File: src/rtl/bus_dma_master_pkg.sv
// Shared definitions for the bus DMA master and the bus it drives.
// Holds the bus width constants that the bus interface and slaves reuse, and
// the 3-bit FSM state encoding of the copy engine.
package bus_dma_master_pkg;

  localparam int unsigned ADDR_W = 16;  // bus word-address width
  localparam int unsigned DATA_W = 64;  // bus data width

  typedef enum logic [2:0] {
    ST_IDLE = 3'd0,
    ST_REQ  = 3'd1,
    ST_RD   = 3'd2,
    ST_RDW  = 3'd3,
    ST_WR   = 3'd4,
    ST_DONE = 3'd5
  } state_t;

endpackage

File: src/rtl/bus_dma_master_if.sv
// Shared-bus master port.
//   m_req   : request to arbiter          (master -> arbiter)
//   m_wr    : 1 = write cycle, 0 = read   (master -> slave)
//   m_addr  : word address                (master -> slave)
//   m_dout  : write data                  (master -> slave)
//   m_grant : grant from arbiter          (arbiter -> master)
//   m_din   : read data, valid the cycle after the read address
interface bus_dma_master_if;
  import bus_dma_master_pkg::*;

  logic              m_req;
  logic              m_wr;
  logic [ADDR_W-1:0] m_addr;
  logic [DATA_W-1:0] m_dout;
  logic              m_grant;
  logic [DATA_W-1:0] m_din;

  modport master (
    output m_req, m_wr, m_addr, m_dout,
    input  m_grant, m_din
  );

  modport slave (
    input  m_req, m_wr, m_addr, m_dout,
    output m_grant, m_din
  );
endinterface

File: src/rtl/bus_dma_master.sv
// Bus DMA master: copies i_len 64-bit words from i_src_addr to i_dst_addr over
// the shared bus using alternating single-word read / write cycles.
//   clk, reset      : clock, asynchronous active-high reset
//   i_start         : one-cycle start pulse, accepted only in IDLE
//   i_src_addr      : first source word address
//   i_dst_addr      : first destination word address
//   i_len           : number of words (0 completes without touching the bus)
//   o_busy          : high from the cycle after an accepted start until IDLE
//   o_done          : one-cycle completion pulse
//   m_bus (master)  : shared-bus master port
// Address/data widths come from the shared package so bus and slaves agree.
module bus_dma_master
  import bus_dma_master_pkg::*;
#(
  parameter int unsigned LEN_W = 8
) (
  input  logic               clk,
  input  logic               reset,
  input  logic               i_start,
  input  logic [ADDR_W-1:0]  i_src_addr,
  input  logic [ADDR_W-1:0]  i_dst_addr,
  input  logic [LEN_W-1:0]   i_len,
  output logic               o_busy,
  output logic               o_done,
  bus_dma_master_if.master   m_bus
);

  state_t            r_state;
  logic [ADDR_W-1:0] r_src;
  logic [ADDR_W-1:0] r_dst;
  logic [LEN_W-1:0]  r_rem;
  logic [DATA_W-1:0] r_data;
  logic [ADDR_W-1:0] r_addr;
  logic              r_req;
  logic              r_wr;
  logic              r_busy;
  logic              r_done;

  // Every output register is loaded with the value belonging to the state
  // being entered, so outputs are pure register values with no path from
  // m_grant or m_din.
  always_ff @(posedge clk or posedge reset) begin
    if (reset) begin
      r_state <= ST_IDLE;
      r_src   <= '0;
      r_dst   <= '0;
      r_rem   <= '0;
      r_data  <= '0;
      r_addr  <= '0;
      r_req   <= 1'b0;
      r_wr    <= 1'b0;
      r_busy  <= 1'b0;
      r_done  <= 1'b0;
    end else begin
      r_done <= 1'b0;
      unique case (r_state)
        ST_IDLE: begin
          if (i_start) begin
            r_busy <= 1'b1;
            if (i_len != '0) begin
              r_src   <= i_src_addr;
              r_dst   <= i_dst_addr;
              r_rem   <= i_len;
              r_req   <= 1'b1;
              r_state <= ST_REQ;
            end else begin
              r_done  <= 1'b1;
              r_state <= ST_DONE;
            end
          end
        end
        ST_REQ: begin
          if (m_bus.m_grant) begin
            r_addr  <= r_src;
            r_state <= ST_RD;
          end
        end
        ST_RD: begin
          r_state <= m_bus.m_grant ? ST_RDW : ST_REQ;
        end
        ST_RDW: begin
          if (m_bus.m_grant) begin
            r_data  <= m_bus.m_din;
            r_wr    <= 1'b1;
            r_addr  <= r_dst;
            r_state <= ST_WR;
          end else begin
            r_state <= ST_REQ;
          end
        end
        ST_WR: begin
          r_wr <= 1'b0;
          if (!m_bus.m_grant) begin
            // Word abandoned: pointers untouched, the same word is re-read.
            r_state <= ST_REQ;
          end else begin
            r_src <= r_src + ADDR_W'(1);
            r_dst <= r_dst + ADDR_W'(1);
            r_rem <= r_rem - LEN_W'(1);
            if (r_rem == LEN_W'(1)) begin
              r_req   <= 1'b0;
              r_done  <= 1'b1;
              r_state <= ST_DONE;
            end else begin
              r_addr  <= r_src + ADDR_W'(1);
              r_state <= ST_RD;
            end
          end
        end
        ST_DONE: begin
          r_busy  <= 1'b0;
          r_state <= ST_IDLE;
        end
        default: begin
          r_req   <= 1'b0;
          r_wr    <= 1'b0;
          r_busy  <= 1'b0;
          r_state <= ST_IDLE;
        end
      endcase
    end
  end

  assign o_busy       = r_busy;
  assign o_done       = r_done;
  assign m_bus.m_req  = r_req;
  assign m_bus.m_wr   = r_wr;
  assign m_bus.m_addr = r_addr;
  assign m_bus.m_dout = r_data;

endmodule

File: src/flat_wrapper.sv
// flat-port wrapper written by rule: the top's interface ports become plain ports
module bus_dma_master_flat import bus_dma_master_pkg::*;
#(
  parameter int unsigned LEN_W = 8
)
  (clk, reset, i_start, i_src_addr, i_dst_addr, i_len, o_busy, o_done, m_bus_m_req, m_bus_m_wr, m_bus_m_addr, m_bus_m_dout, m_bus_m_grant, m_bus_m_din);
  bus_dma_master_if m_bus_i ();
  input  logic clk;
  input  logic reset;
  input  logic i_start;
  input  logic [ADDR_W-1:0] i_src_addr;
  input  logic [ADDR_W-1:0] i_dst_addr;
  input  logic [LEN_W-1:0] i_len;
  output logic o_busy;
  output logic o_done;
  output wire logic [$bits(m_bus_i.m_req)-1:0] m_bus_m_req;
  output wire logic [$bits(m_bus_i.m_wr)-1:0] m_bus_m_wr;
  output wire logic [$bits(m_bus_i.m_addr)-1:0] m_bus_m_addr;
  output wire logic [$bits(m_bus_i.m_dout)-1:0] m_bus_m_dout;
  input wire logic [$bits(m_bus_i.m_grant)-1:0] m_bus_m_grant;
  input wire logic [$bits(m_bus_i.m_din)-1:0] m_bus_m_din;
  assign m_bus_m_req = m_bus_i.m_req;
  assign m_bus_m_wr = m_bus_i.m_wr;
  assign m_bus_m_addr = m_bus_i.m_addr;
  assign m_bus_m_dout = m_bus_i.m_dout;
  assign m_bus_i.m_grant = m_bus_m_grant;
  assign m_bus_i.m_din = m_bus_m_din;
  bus_dma_master #(.LEN_W(LEN_W)) u_core (.clk(clk), .reset(reset), .i_start(i_start), .i_src_addr(i_src_addr), .i_dst_addr(i_dst_addr), .i_len(i_len), .o_busy(o_busy), .o_done(o_done), .m_bus(m_bus_i));
endmodule
File: config.mk
export PLATFORM = ihp-sg13g2
export DESIGN_NAME = bus_dma_master_flat
export DESIGN_NICKNAME = d
export VERILOG_FILES = /design/src/rtl/bus_dma_master_pkg.sv /design/src/rtl/bus_dma_master_if.sv /design/src/rtl/bus_dma_master.sv /design/src/flat_wrapper.sv
export SDC_FILE = /design/constraint.sdc
export NUM_CORES = 1
export LEC_CHECK = 0
export BUFFER_PORTS_ARGS = -buffer_cell sg13g2_buf_4
export CAP_MARGIN = 20
export CORE_ASPECT_RATIO = 1.75
export CORE_UTILIZATION = 55
export CTS_CLUSTER_DIAMETER = 200
export DETAILED_ROUTE_END_ITERATION = 16
export GPL_TIMING_DRIVEN = 0
export PLACE_DENSITY = 0.84
export REMOVE_ABC_BUFFERS = 1
export SYNTH_ARGS = -nofsm -noshare
export SYNTH_HDL_FRONTEND = slang
export SYNTH_SLANG_ARGS = --single-unit
File: constraint.sdc
create_clock -name clk -period 5.87 [get_ports clk]
set_input_delay 0.587 -clock clk [delete_from_list [all_inputs] [get_ports clk]]
set_output_delay 0.587 -clock clk [all_outputs]
set_load 0.02 [all_outputs]
==> flow_metrics.py, run 1 <==
metrics = {
    "logic_synthesis": {
        "synth_cells": 655,
        "ys_warn_count": 1,
        "yosysSeqAreaShare_pct": 51.3,
        "synth_area_per_cell_um2": 18.5,
        "synth_comb_area_leader": "simple AND/OR/NAND/NOR gates",
        "synth-simple-area-share_pct": 15.6,
        "synth_compound_gate_area_share_pct": 13.6,
        "synthMuxAreaShare_pct": 10.3,
        "synth.distinct_cells": 36,
        "yosys_register_bits": 127,
        "synth_xor_area_share_pct": 0.479,
        "syn-cell-area_mm2": 0.0121,
        "synth.area.top_cells": "dfrbpq_1 51%, mux2_1 10%, o21ai_1 5.5%",
        "yosysTopAreaCell": "dfrbpq_1",
        "synth_top_area_share_pct": 51.3,
        "synth_flop_cell": "dfrbpq_1",
    },
    "grt": {
        "grt_pass1_wl_um": 48000,
        "grt_max_degree": 17,
        "grt_pass1_vias": 6293,
        "antenna_found_initial": 0,
        "grt_usage_pct": 12.6,
        "overflow": 0,
    },
    "clocking": {
        "numCtsBuffers": 49,
        "htreeDepth": 5,
        "cts_tree": "built",
        "ctsResizeCount": 0,
        "cts_setup_buffers": 0,
        "clk_pin_slew_ns": 0.03,
        "clkLatencyLatePin_ns": 0.37,
        "cts_root_buffer": "buf_8",
        "ctsHoldBuffers": 0,
        "clock_sinks": 127,
        "clock_path_buffers": 3,
    },
    "sta": {
        "skew_ns": 0.00915,
        "rsz0062_at_grt": "false",
        "final_max_slew_viol_count": 0,
        "fin_hold_ws_ns": 0.285,
        "drv_fanout": 1,
        "tns_ns": 0,
        "worst_pin_slew_ns": 0.613,
        "post-route-period-util_pct": 39.7,
        "setup_viol": 0,
        "fmax_mhz": 429,
        "slew_headroom_pct": 75.6,
        "period_needed_ns": 2.33,
        "hold_viol": 0,
    },
    "die": {
        "rows": 51,
        "core_mm2": 0.0216,
        "taps": 0,
        "initial_core_util_pct": 56.2,
        "ios": 192,
        "die_width_um": 147,
        "die_y_um": 231,
        "dieArea_mm2": 0.0341,
    },
    "detailed_routing": {
        "wl_metal2_um": 15000,
        "wirelength_um": 31800,
        "via_per_inst": 6.96,
        "drc": 0,
        "wl_metal3_um": 14000,
        "wl_per_cell_um": 34.6,
        "firstDrtPassIters": 4,
        "vias": 6400,
        "wl_metal4_um": 2680,
        "drtIter0Drc": 626,
        "drtAntennaViolNets": 0,
    },
    "placed_design": {
        "postPlaceCellArea_mm2": 0.0146,
        "place_congestion": 0.538,
        "io_buffers": 191,
        "dpl.hpwl_um": 24400,
    },
    "power_and_ir_drop": {
        "peakVddDrop_mv": 5.62,
        "p_leak_nw": 498,
        "finalPower_w": 0.00436,
        "power.density_mw_per_mm2": 270,
    },
    "min_path": {
        "hold_path.class": "flop to flop",
    },
    "setup_path": {
        "crit_type": "flop to flop",
        "arrival_ns": 2.57,
        "required_ns": 6.11,
        "critical_path.max_fanout": 8,
        "cp-end-kind": "flop",
        "start_kind": "flop",
    },
    "status": {
        "status": "finished with violations",
        "violations": "fanout limit",
    },
    "layout": {
        "post_route_cells_drive_above_1_share_pct": 28.2,
        "post-route-util_pct": 74.8,
        "diodes": 0,
        "nets": 1028,
        "design_area_mm2": 0.0161,
        "area_delta_synth_final_pct": 33.1,
    },
    "job": {
        "maxCapViolCount": 0,
    },
}
[per-layer routing]
| metal | vias up | track usage, % | share of wire, % |
|---|---|---|---|
| Metal2 | 2993 | 31.3 | 47 |
| Metal5 | - | 0 | 0.076 |
| Metal1 | 2986 | - | - |
| Metal3 | 414 | 18.9 | 44 |
| Metal4 | 7 | 1.74 | 8.4 |
[synthesized netlist by cell type (all sizes together), types with 17 or more instances]
cell type,number
a21oi,36
a221oi,18
o21ai,74
nand4,24
a22oi,29
dfrbpq,127
nand3,17
nor2,36
inv,34
nand2,51
buf,58
mux2,69
[cells by family (layout without fill, tap and decap cells)]
| logic type | after synthesis | count (layout) |
|---|---|---|
| flops | 127 | 127 |
| simple gates | 200 | 200 |
| xor+xnor | 4 | 4 |
| mux | 69 | 69 |
| compound gates | 163 | 163 |
| buf+inv | 92 | 356 |
[critical path, stage by stage (launching register included)]
cell and delay (ns):
dfrbpq_1 0.17, buf_1 0.13, buf_1 0.19, buf_1 0.18
nand3b_1 0.37, nor2_1 0.21, buf_1 0.20, buf_1 0.24
buf_1 0.28, mux2_1 0.24
[report_power, final]
group	internal [W]	total (W)	switching [W]
logic	0.000599	0.00127	0.000672
clock network	0.000807	0.00114	0.000329
registers	0.00173	0.00195	0.000218
[sequential cells by signal (all words and copies together) (netlist names)]
| name | flops |
|---|---|
| u_core.o_busy | 1 |
| u_core.r_dst | 16 |
| u_core.m_bus.m_dout | 64 |
| u_core.m_bus.m_wr | 1 |
| u_core.r_rem | 8 |
| u_core.m_bus.m_req | 1 |
| u_core.r_state | 3 |
| u_core.r_src | 16 |
| u_core.o_done | 1 |
| u_core.m_bus.m_addr | 16 |
[layout by cell type (no fill, tap or decap), types with 29 or more instances in the layout]
cell type / synthesis / routed
dfrbpq_1: 127 / 127
buf_4: 21 / 191
a22oi_1: 29 / 29
o21ai_1: 74 / 74
inv_1: 33 / 34
a21oi_1: 36 / 36
mux2_1: 69 / 69
nor2_1: 31 / 31
buf_8: 16 / 33
nand2_1: 48 / 48
buf_1: 9 / 81
[metrics by stage]
stage / worst slack, ns / std cells
finish: 3.54 / 919
global route: 3.39 / 919
CTS: 3.58 / 919
detailed placement: 3.53 / 869
global placement: 1.46 / 788
floorplan: 2.54 / 597
[final cells by class]
class,instances,area (um^2)
fillers,860,5430
repair buffers,272,3360
multi-input cells,436,4850
flip-flops and latches,127,6220
inverters,34,187
clock buffers,49,1500
clock inverters,1,5.44
[worst paths after layout]
| kind | cells past startpoint | slack, ns | startpoint | to |
|---|---|---|---|---|
| max | 9 | 3.54 | u_core.r_state[2]$_DFFE_PP0P_ | u_core.m_bus.m_dout[38]$_DFFE_PP0P_ |
| max reg2reg | 9 | 3.54 | u_core.r_state[2]$_DFFE_PP0P_ | u_core.m_bus.m_dout[38]$_DFFE_PP0P_ |
| min reg2reg | 2 | 0.29 | u_core.m_bus.m_addr[0]$_DFFE_PP0P_ | u_core.m_bus.m_addr[0]$_DFFE_PP0P_ |
| max in group asynchronous | 6 | 4.36 | reset | u_core.m_bus.m_dout[46]$_DFFE_PP0P_ |
| min in group asynchronous | 4 | 0.84 | reset | u_core.m_bus.m_dout[55]$_DFFE_PP0P_ |
| min | 2 | 0.29 | u_core.m_bus.m_addr[0]$_DFFE_PP0P_ | u_core.m_bus.m_addr[0]$_DFFE_PP0P_ |
Note: power is estimated with default switching activity, not from simulation.
==> run 2, diff against run 1 <==
- CORE_UTILIZATION: 55 -> 49
- PLACE_DENSITY: 0.84 -> 0.79
- clock period: 5.87 -> 2.03 ns (I/O delays scaled with it)
==> run 2 against run 1 <==
  * The flow still finishes with violations (fanout limit)
  * Cell count increased by 1.1%
  * Sequential share of layout area down 0.31 points
  * Clock skew shrank 0.00082 ns
  * Combinational power rose to 2.9 times the previous value
  * Via count down 0.83%
  * Register-to-register slack lost 3.4 ns
  * Sequential power grew to 2.9 times the previous value
  * Hold slack lost 0.26 ns
  * Worst setup slack got worse by 3.4 ns
  * Largest power group unchanged
==> flow_metrics.py, run 2 (synthesis gave the netlist of run 1 again) <==
metrics = {
    "setup_path": {
        "worstRegToRegCells": 14,
        "cp-end-kind": "flop",
        "rrSetupSlack_ns": 0.09,
        "reg2reg_to": "u_core.r_dst[14]$_DFFE_PP0P_",
        "start_kind": "flop",
        "cpPeakStageDelay_ns": 0.17,
        "regToRegStartpoint": "u_core.r_state[2]$_DFFE_PP0P_",
        "required_ns": 2.27,
        "cp-startpoint": "u_core.r_state[2]$_DFFE_PP0P_",
        "crit_type": "flop to flop",
        "arrival_ns": 2.18,
        "cp_common_cell": "buf_2",
        "crit_slowest_cell": "buf_2",
        "critPathTopFamily": "buffers and inverters",
        "path_buf_inv": 9,
        "path_cells": "buf_1 -> buf_2 -> buf_2 -> buf_2 -> nor2_1 -> nand3_1 -> buf_4 -> buf_2 -> and2_1 -> buf_1 -> buf_2 -> buf_2 -> nand4_1 -> nand4_1",
        "critical_path.max_fanout": 8,
    },
    "sta": {
        "post-route-period-util_pct": 95.5,
        "final_max_slew_viol_count": 0,
        "setup_slack_ns": 0.0922,
        "tns_ns": 0,
        "rsz0062_at_grt": "false",
        "fin_hold_ws_ns": 0.0283,
        "fmax_mhz": 516,
        "worst_pin_slew_ns": 0.662,
        "slew_headroom_pct": 73.6,
        "period_needed_ns": 1.94,
        "setup_viol": 0,
        "hold_viol": 0,
        "drv_fanout": 1,
        "skew_ns": 0.00833,
    },
    "die": {
        "ios": 192,
        "dieArea_mm2": 0.0374,
        "die_width_um": 154,
        "core_mm2": 0.0242,
        "initial_core_util_pct": 50.1,
        "rows": 54,
        "taps": 0,
        "die_y_um": 243,
    },
    "placed_design": {
        "pre_cts_slack_ns": -0.375,
        "dpl.hpwl_um": 24200,
        "io_buffers": 191,
        "place_congestion": 0.535,
    },
    "clocking": {
        "cts_tree": "built",
        "cts_root_buffer": "buf_8",
        "clk_pin_slew_ns": 0.03,
        "htreeDepth": 5,
        "clock_path_buffers": 3,
        "ctsHoldBuffers": 0,
        "clkLatencyLatePin_ns": 0.37,
        "clock_sinks": 127,
        "numCtsBuffers": 49,
    },
    "grt": {
        "grt_util_metal2_pct": 29.1,
        "metal4_usage_pct": 0.941,
        "gr-max-usage-layer": "Metal2",
        "gr-usage-metal3_pct": 17.2,
        "grt_pass1_vias": 6174,
        "grt_usage_pct": 11.4,
        "antenna_found_initial": 0,
        "overflow": 0,
        "grt_max_degree": 17,
        "grt_pass1_wl_um": 47500,
    },
    "min_path": {
        "min_from": "m_bus_m_din[13]",
        "hold_path.class": "input pin to flop",
        "holdPathEnd": "u_core.m_bus.m_dout[13]$_DFFE_PP0P_",
        "min_path_cells": 2,
    },
    "status": {
        "violations": "fanout limit",
        "status": "finished with violations",
    },
    "layout": {
        "layout_commonest_cell": "buf_4",
        "post_route_cells_drive_above_1_share_pct": 30.4,
        "post-route-util_pct": 67.2,
        "layout_common_cells": "193 x buf_4, 127 x dfrbpq_1, 74 x o21ai_1, 69 x mux2_1, 69 x buf_1",
        "multiInputGateArea_mm2": 0.00486,
        "num-fill-cells": 1064,
        "largest_reg_flops": 64,
        "nets": 1038,
        "diodes": 0,
        "area_delta_synth_final_pct": 34.2,
        "seqCellArea_mm2": 0.00622,
    },
    "detailed_routing": {
        "via_per_inst": 6.83,
        "drtIter0Drc": 572,
        "drc": 0,
        "wl_per_cell_um": 34.4,
        "wirelength_um": 32000,
        "vias": 6347,
        "drtAntennaViolNets": 0,
        "firstDrtPassIters": 4,
    },
    "power_and_ir_drop": {
        "power.density_mw_per_mm2": 778,
        "p_leak_nw": 656,
        "peakVddDrop_mv": 11.8,
        "finalPower_w": 0.0127,
    },
    "job": {
        "maxCapViolCount": 0,
    },
}
==> run 2: cell types whose count changed in the layout (fill, tap and decap cells not counted) <==
cell     previous run  this run
buf_1              81        69
buf_2               0        20
a21oi_2             0         1
a21oi_1            36        35
buf_4             191       193
==> run 2: what timing repair did <==
action | CTS | global route
pin swaps | 0 | 2
hold endpoints to repair | 0 | 0
setup buffers | 3 | 4
resized for setup | 12 | 10
endpoints found under the setup margin | 69 | 38
==> run 2: worst max-delay path by stage <==
| stage | endpoint | slack (ns) | cells past startpoint |
|---|---|---|---|
| 6_report | u_core.r_dst[14]$_DFFE_PP0P_ | 0.09 | 14 |
| 5_1_grt | u_core.m_bus.m_addr[14]$_DFFE_PP0P_ | 0.007 | 12 |
| 4_1_cts | u_core.m_bus.m_addr[14]$_DFFE_PP0P_ | 0.007 | 12 |
| 3_5_place_dp | u_core.r_dst[4]$_DFFE_PP0P_ | -0.38 | 13 |
| 3_3_place_gp | u_core.m_bus.m_dout[49]$_DFFE_PP0P_ | -2.41 | 3 |
| 2_1_floorplan | u_core.m_bus.m_dout[0]$_DFFE_PP0P_ | -1.30 | 3 |
==> run 2: power breakdown <==
| part | internal [W] | switching, W | total, W |
|---|---|---|---|
| registers | 0.00501 | 0.000636 | 0.00564 |
| clock network | 0.00233 | 0.000975 | 0.00331 |
| logic | 0.00176 | 0.00194 | 0.00370 |
==> run 2: cell type report <==
class	instances	area share [%]
clock buffer	49	9.25
sequential	127	38.3
clock inverter	1	0.0335
timing repair buffer	282	21.4
inverter	34	1.15
multi-input combinational	436	29.9
==> run 2: routing by layer <==
| layer | routed length [um] | part of all wire [%] |
|---|---|---|
| Metal2 | 15200 | 48 |
| Metal3 | 14300 | 45 |
| Metal4 | 2500 | 7.8 |
| Metal5 | 19 | 0.059 |
==> run 2: worst register-to-register path, stage by stage (launching register included) <==
cell	delay, ns
dfrbpq_1	0.16
buf_1	0.13
buf_2	0.14
buf_2	0.13
buf_2	0.14
nor2_1	0.07
nand3_1	0.05
buf_4	0.10
buf_2	0.13
and2_1	0.11
buf_1	0.13
buf_2	0.17
buf_2	0.16
nand4_1	0.13
nand4_1	0.07
==> run 2: per-stage QoR <==
step	cells	instance area [um^2]
global route	929	16300
detailed placement	872	14600
finish	929	16300
CTS	925	16200
floorplan	597	11300
global placement	788	14000
==> run 3, diff against run 2 <==
- CORE_ASPECT_RATIO: 1.75 -> 0.8
- CORE_MARGIN: unset -> 20
- CORE_UTILIZATION: 49 -> 41
- PLACE_DENSITY: 0.79 -> 0.67
==> run 3 against run 2 <==
  * The run still ends with fanout limit unresolved
  * Sequential power about the same
  * Clock skew grew 0.0084 ns
  * Die area grew 20%
  * Design area increased by 6.1%
  * Sequential cell count unchanged
  * Via count increased by 1.4%
  * Global-route usage shrank 2.3 points
  * Critical path type unchanged
  * Highest routed layer unchanged
==> flow_metrics.py, run 3 (synthesis gave the netlist of run 1 again) <==
metrics = {
    "clocking": {
        "clock_path_buffers": 3,
        "htreeDepth": 5,
        "clk_pin_slew_ns": 0.02,
        "numCtsBuffers": 49,
        "cts_root_buffer": "buf_8",
        "cts_tree": "built",
        "clkLatencyLatePin_ns": 0.38,
        "clock_sinks": 127,
    },
    "job": {
        "maxCapViolCount": 0,
    },
    "min_path": {
        "hold_path.class": "input pin to flop",
    },
    "sta": {
        "period_needed_ns": 1.96,
        "slew_headroom_pct": 74.8,
        "skew_ns": 0.0167,
        "drv_fanout": 1,
        "setup_viol": 0,
        "fmax_mhz": 510,
        "hold_viol": 0,
        "fin_hold_ws_ns": 0.0346,
        "rsz0062_at_grt": "false",
        "post-route-period-util_pct": 96.6,
        "final_max_slew_viol_count": 0,
        "worst_pin_slew_ns": 0.633,
    },
    "die": {
        "die_width_um": 232,
        "ios": 192,
        "taps": 0,
        "core_mm2": 0.0283,
        "rows": 39,
        "dieArea_mm2": 0.0450,
        "initial_core_util_pct": 42.8,
        "die_y_um": 194,
    },
    "placed_design": {
        "dpl.hpwl_um": 24800,
        "io_buffers": 191,
        "place_congestion": 0.517,
        "postPlaceCellArea_mm2": 0.0146,
    },
    "setup_path": {
        "crit_slowest_cell": "dfrbpq_1",
        "path_cells": "buf_1 -> buf_2 -> buf_2 -> inv_1 -> buf_1 -> buf_2 -> buf_2 -> nor2_2 -> buf_1 -> buf_2 -> and2_1 -> a221oi_1 -> o21ai_1",
        "start_kind": "flop",
        "cp-end-kind": "flop",
        "crit_type": "flop to flop",
        "arrival_ns": 2.20,
        "required_ns": 2.27,
        "cp_common_cell": "buf_2",
        "path_buf_inv": 9,
        "critPathTopFamily": "buffers and inverters",
        "cpPeakStageDelay_ns": 0.17,
        "critical_path.max_fanout": 8,
    },
    "layout": {
        "layout_common_cells": "191 x buf_4, 127 x dfrbpq_1, 74 x o21ai_1, 69 x mux2_1, 64 x dlygate4sd3_1",
        "area_delta_synth_final_pct": 42.3,
        "largest_reg_flops": 64,
        "layout_commonest_cell": "buf_4",
        "diodes": 0,
        "post_route_cells_drive_above_1_share_pct": 28.7,
        "nets": 1095,
        "design_area_mm2": 0.0172,
    },
    "status": {
        "status": "finished with violations",
        "violations": "fanout limit",
    },
    "power_and_ir_drop": {
        "p_leak_nw": 857,
        "finalPower_w": 0.0127,
        "power.density_mw_per_mm2": 736,
        "peakVddDrop_mv": 7.88,
    },
    "detailed_routing": {
        "vias": 6439,
        "wl_per_cell_um": 34.0,
        "firstDrtPassIters": 5,
        "drtIter0Drc": 540,
        "drc": 0,
        "via_per_inst": 6.53,
        "drtAntennaViolNets": 0,
        "wirelength_um": 33600,
    },
    "grt": {
        "overflow": 0,
        "grt_usage_pct": 9.12,
        "antenna_found_initial": 0,
        "grt_max_degree": 17,
        "grt_pass1_vias": 6212,
        "grt_pass1_wl_um": 46400,
    },
}
## run 3: cell types whose count changed in the layout (fill, tap and decap cells not counted)
cell	before	now
buf_1	69	62
dlygate4sd3_1	0	64
buf_2	20	22
buf_4	193	191
and2_1	10	9
and2_2	0	1
## run 3: layout make-up
cell class              instances  area (um^2)
flip-flops and latches        127         6220
inverters                      34          187
fillers                      1413        11100
clock buffers                  49         1500
multi-input cells             436         4860
clock inverters                 1         5.44
repair buffers                339         4470
## run 3: what timing repair did
action / CTS / global route
gates cloned: 0 / 0
setup buffers: 3 / 2
endpoints found under the setup margin: 43 / 31
pin swaps: 0 / 1
resized for setup: 11 / 11
hold buffers: 0 / 64
hold endpoints to repair: 0 / 64
## run 3: through the flow
stage               util [%]  std cells  setup TNS [ns]  worst slack [ns]
floorplan                  -        597         -156.28             -1.30
global placement        49.6        788         -379.92             -2.43
detailed placement      51.6        867           -3.60            -0.231
CTS                     57.1        920               0           0.00114
global route            60.9        986               0            0.0178
finish                  60.9        986               0            0.0690
## run 3: worst reg2reg max path: stages (launching register included)
cell and delay (ns):
dfrbpq_1 0.17, buf_1 0.12, buf_2 0.14, buf_2 0.14, inv_1 0.04, buf_1 0.14, buf_2 0.17, buf_2 0.16
nor2_2 0.11, buf_1 0.16, buf_2 0.17, and2_1 0.12, a221oi_1 0.09, o21ai_1 0.10
## run 3: power breakdown
group / internal (W) / total (W) / switching (W)
combinational: 0.00182 / 0.00375 / 0.00194
sequential: 0.00501 / 0.00563 / 0.000625
clock: 0.00233 / 0.00332 / 0.000980
total: 0.00916 / 0.0127 / 0.00354
## run 3: routing by layer
layer   vias up  global-route usage [%]  wire, um
Metal5        -                       0        53
Metal4        7                   0.169      1520
Metal3      295                    13.3     12900
Metal2     3028                    24.5     19100
Metal1     3109                       -         -
## run 3: final timing paths
path | depth (start not counted) | startpoint | slack [ns] | endpoint
worst max-delay path | 13 | u_core.r_state[2]$_DFFE_PP0P_ | 0.07 | u_core.m_bus.m_addr[9]$_DFFE_PP0P_
worst min-delay path | 3 | i_start | 0.03 | u_core.o_done$_DFF_PP0_
worst max register to register | 13 | u_core.r_state[2]$_DFFE_PP0P_ | 0.07 | u_core.m_bus.m_addr[9]$_DFFE_PP0P_
worst min register to register | 2 | u_core.m_bus.m_addr[9]$_DFFE_PP0P_ | 0.28 | u_core.m_bus.m_addr[9]$_DFFE_PP0P_
max in group asynchronous | 5 | reset | 1.18 | u_core.m_bus.m_dout[61]$_DFFE_PP0P_
min in group asynchronous | 3 | reset | 0.26 | u_core.m_bus.m_dout[58]$_DFFE_PP0P_
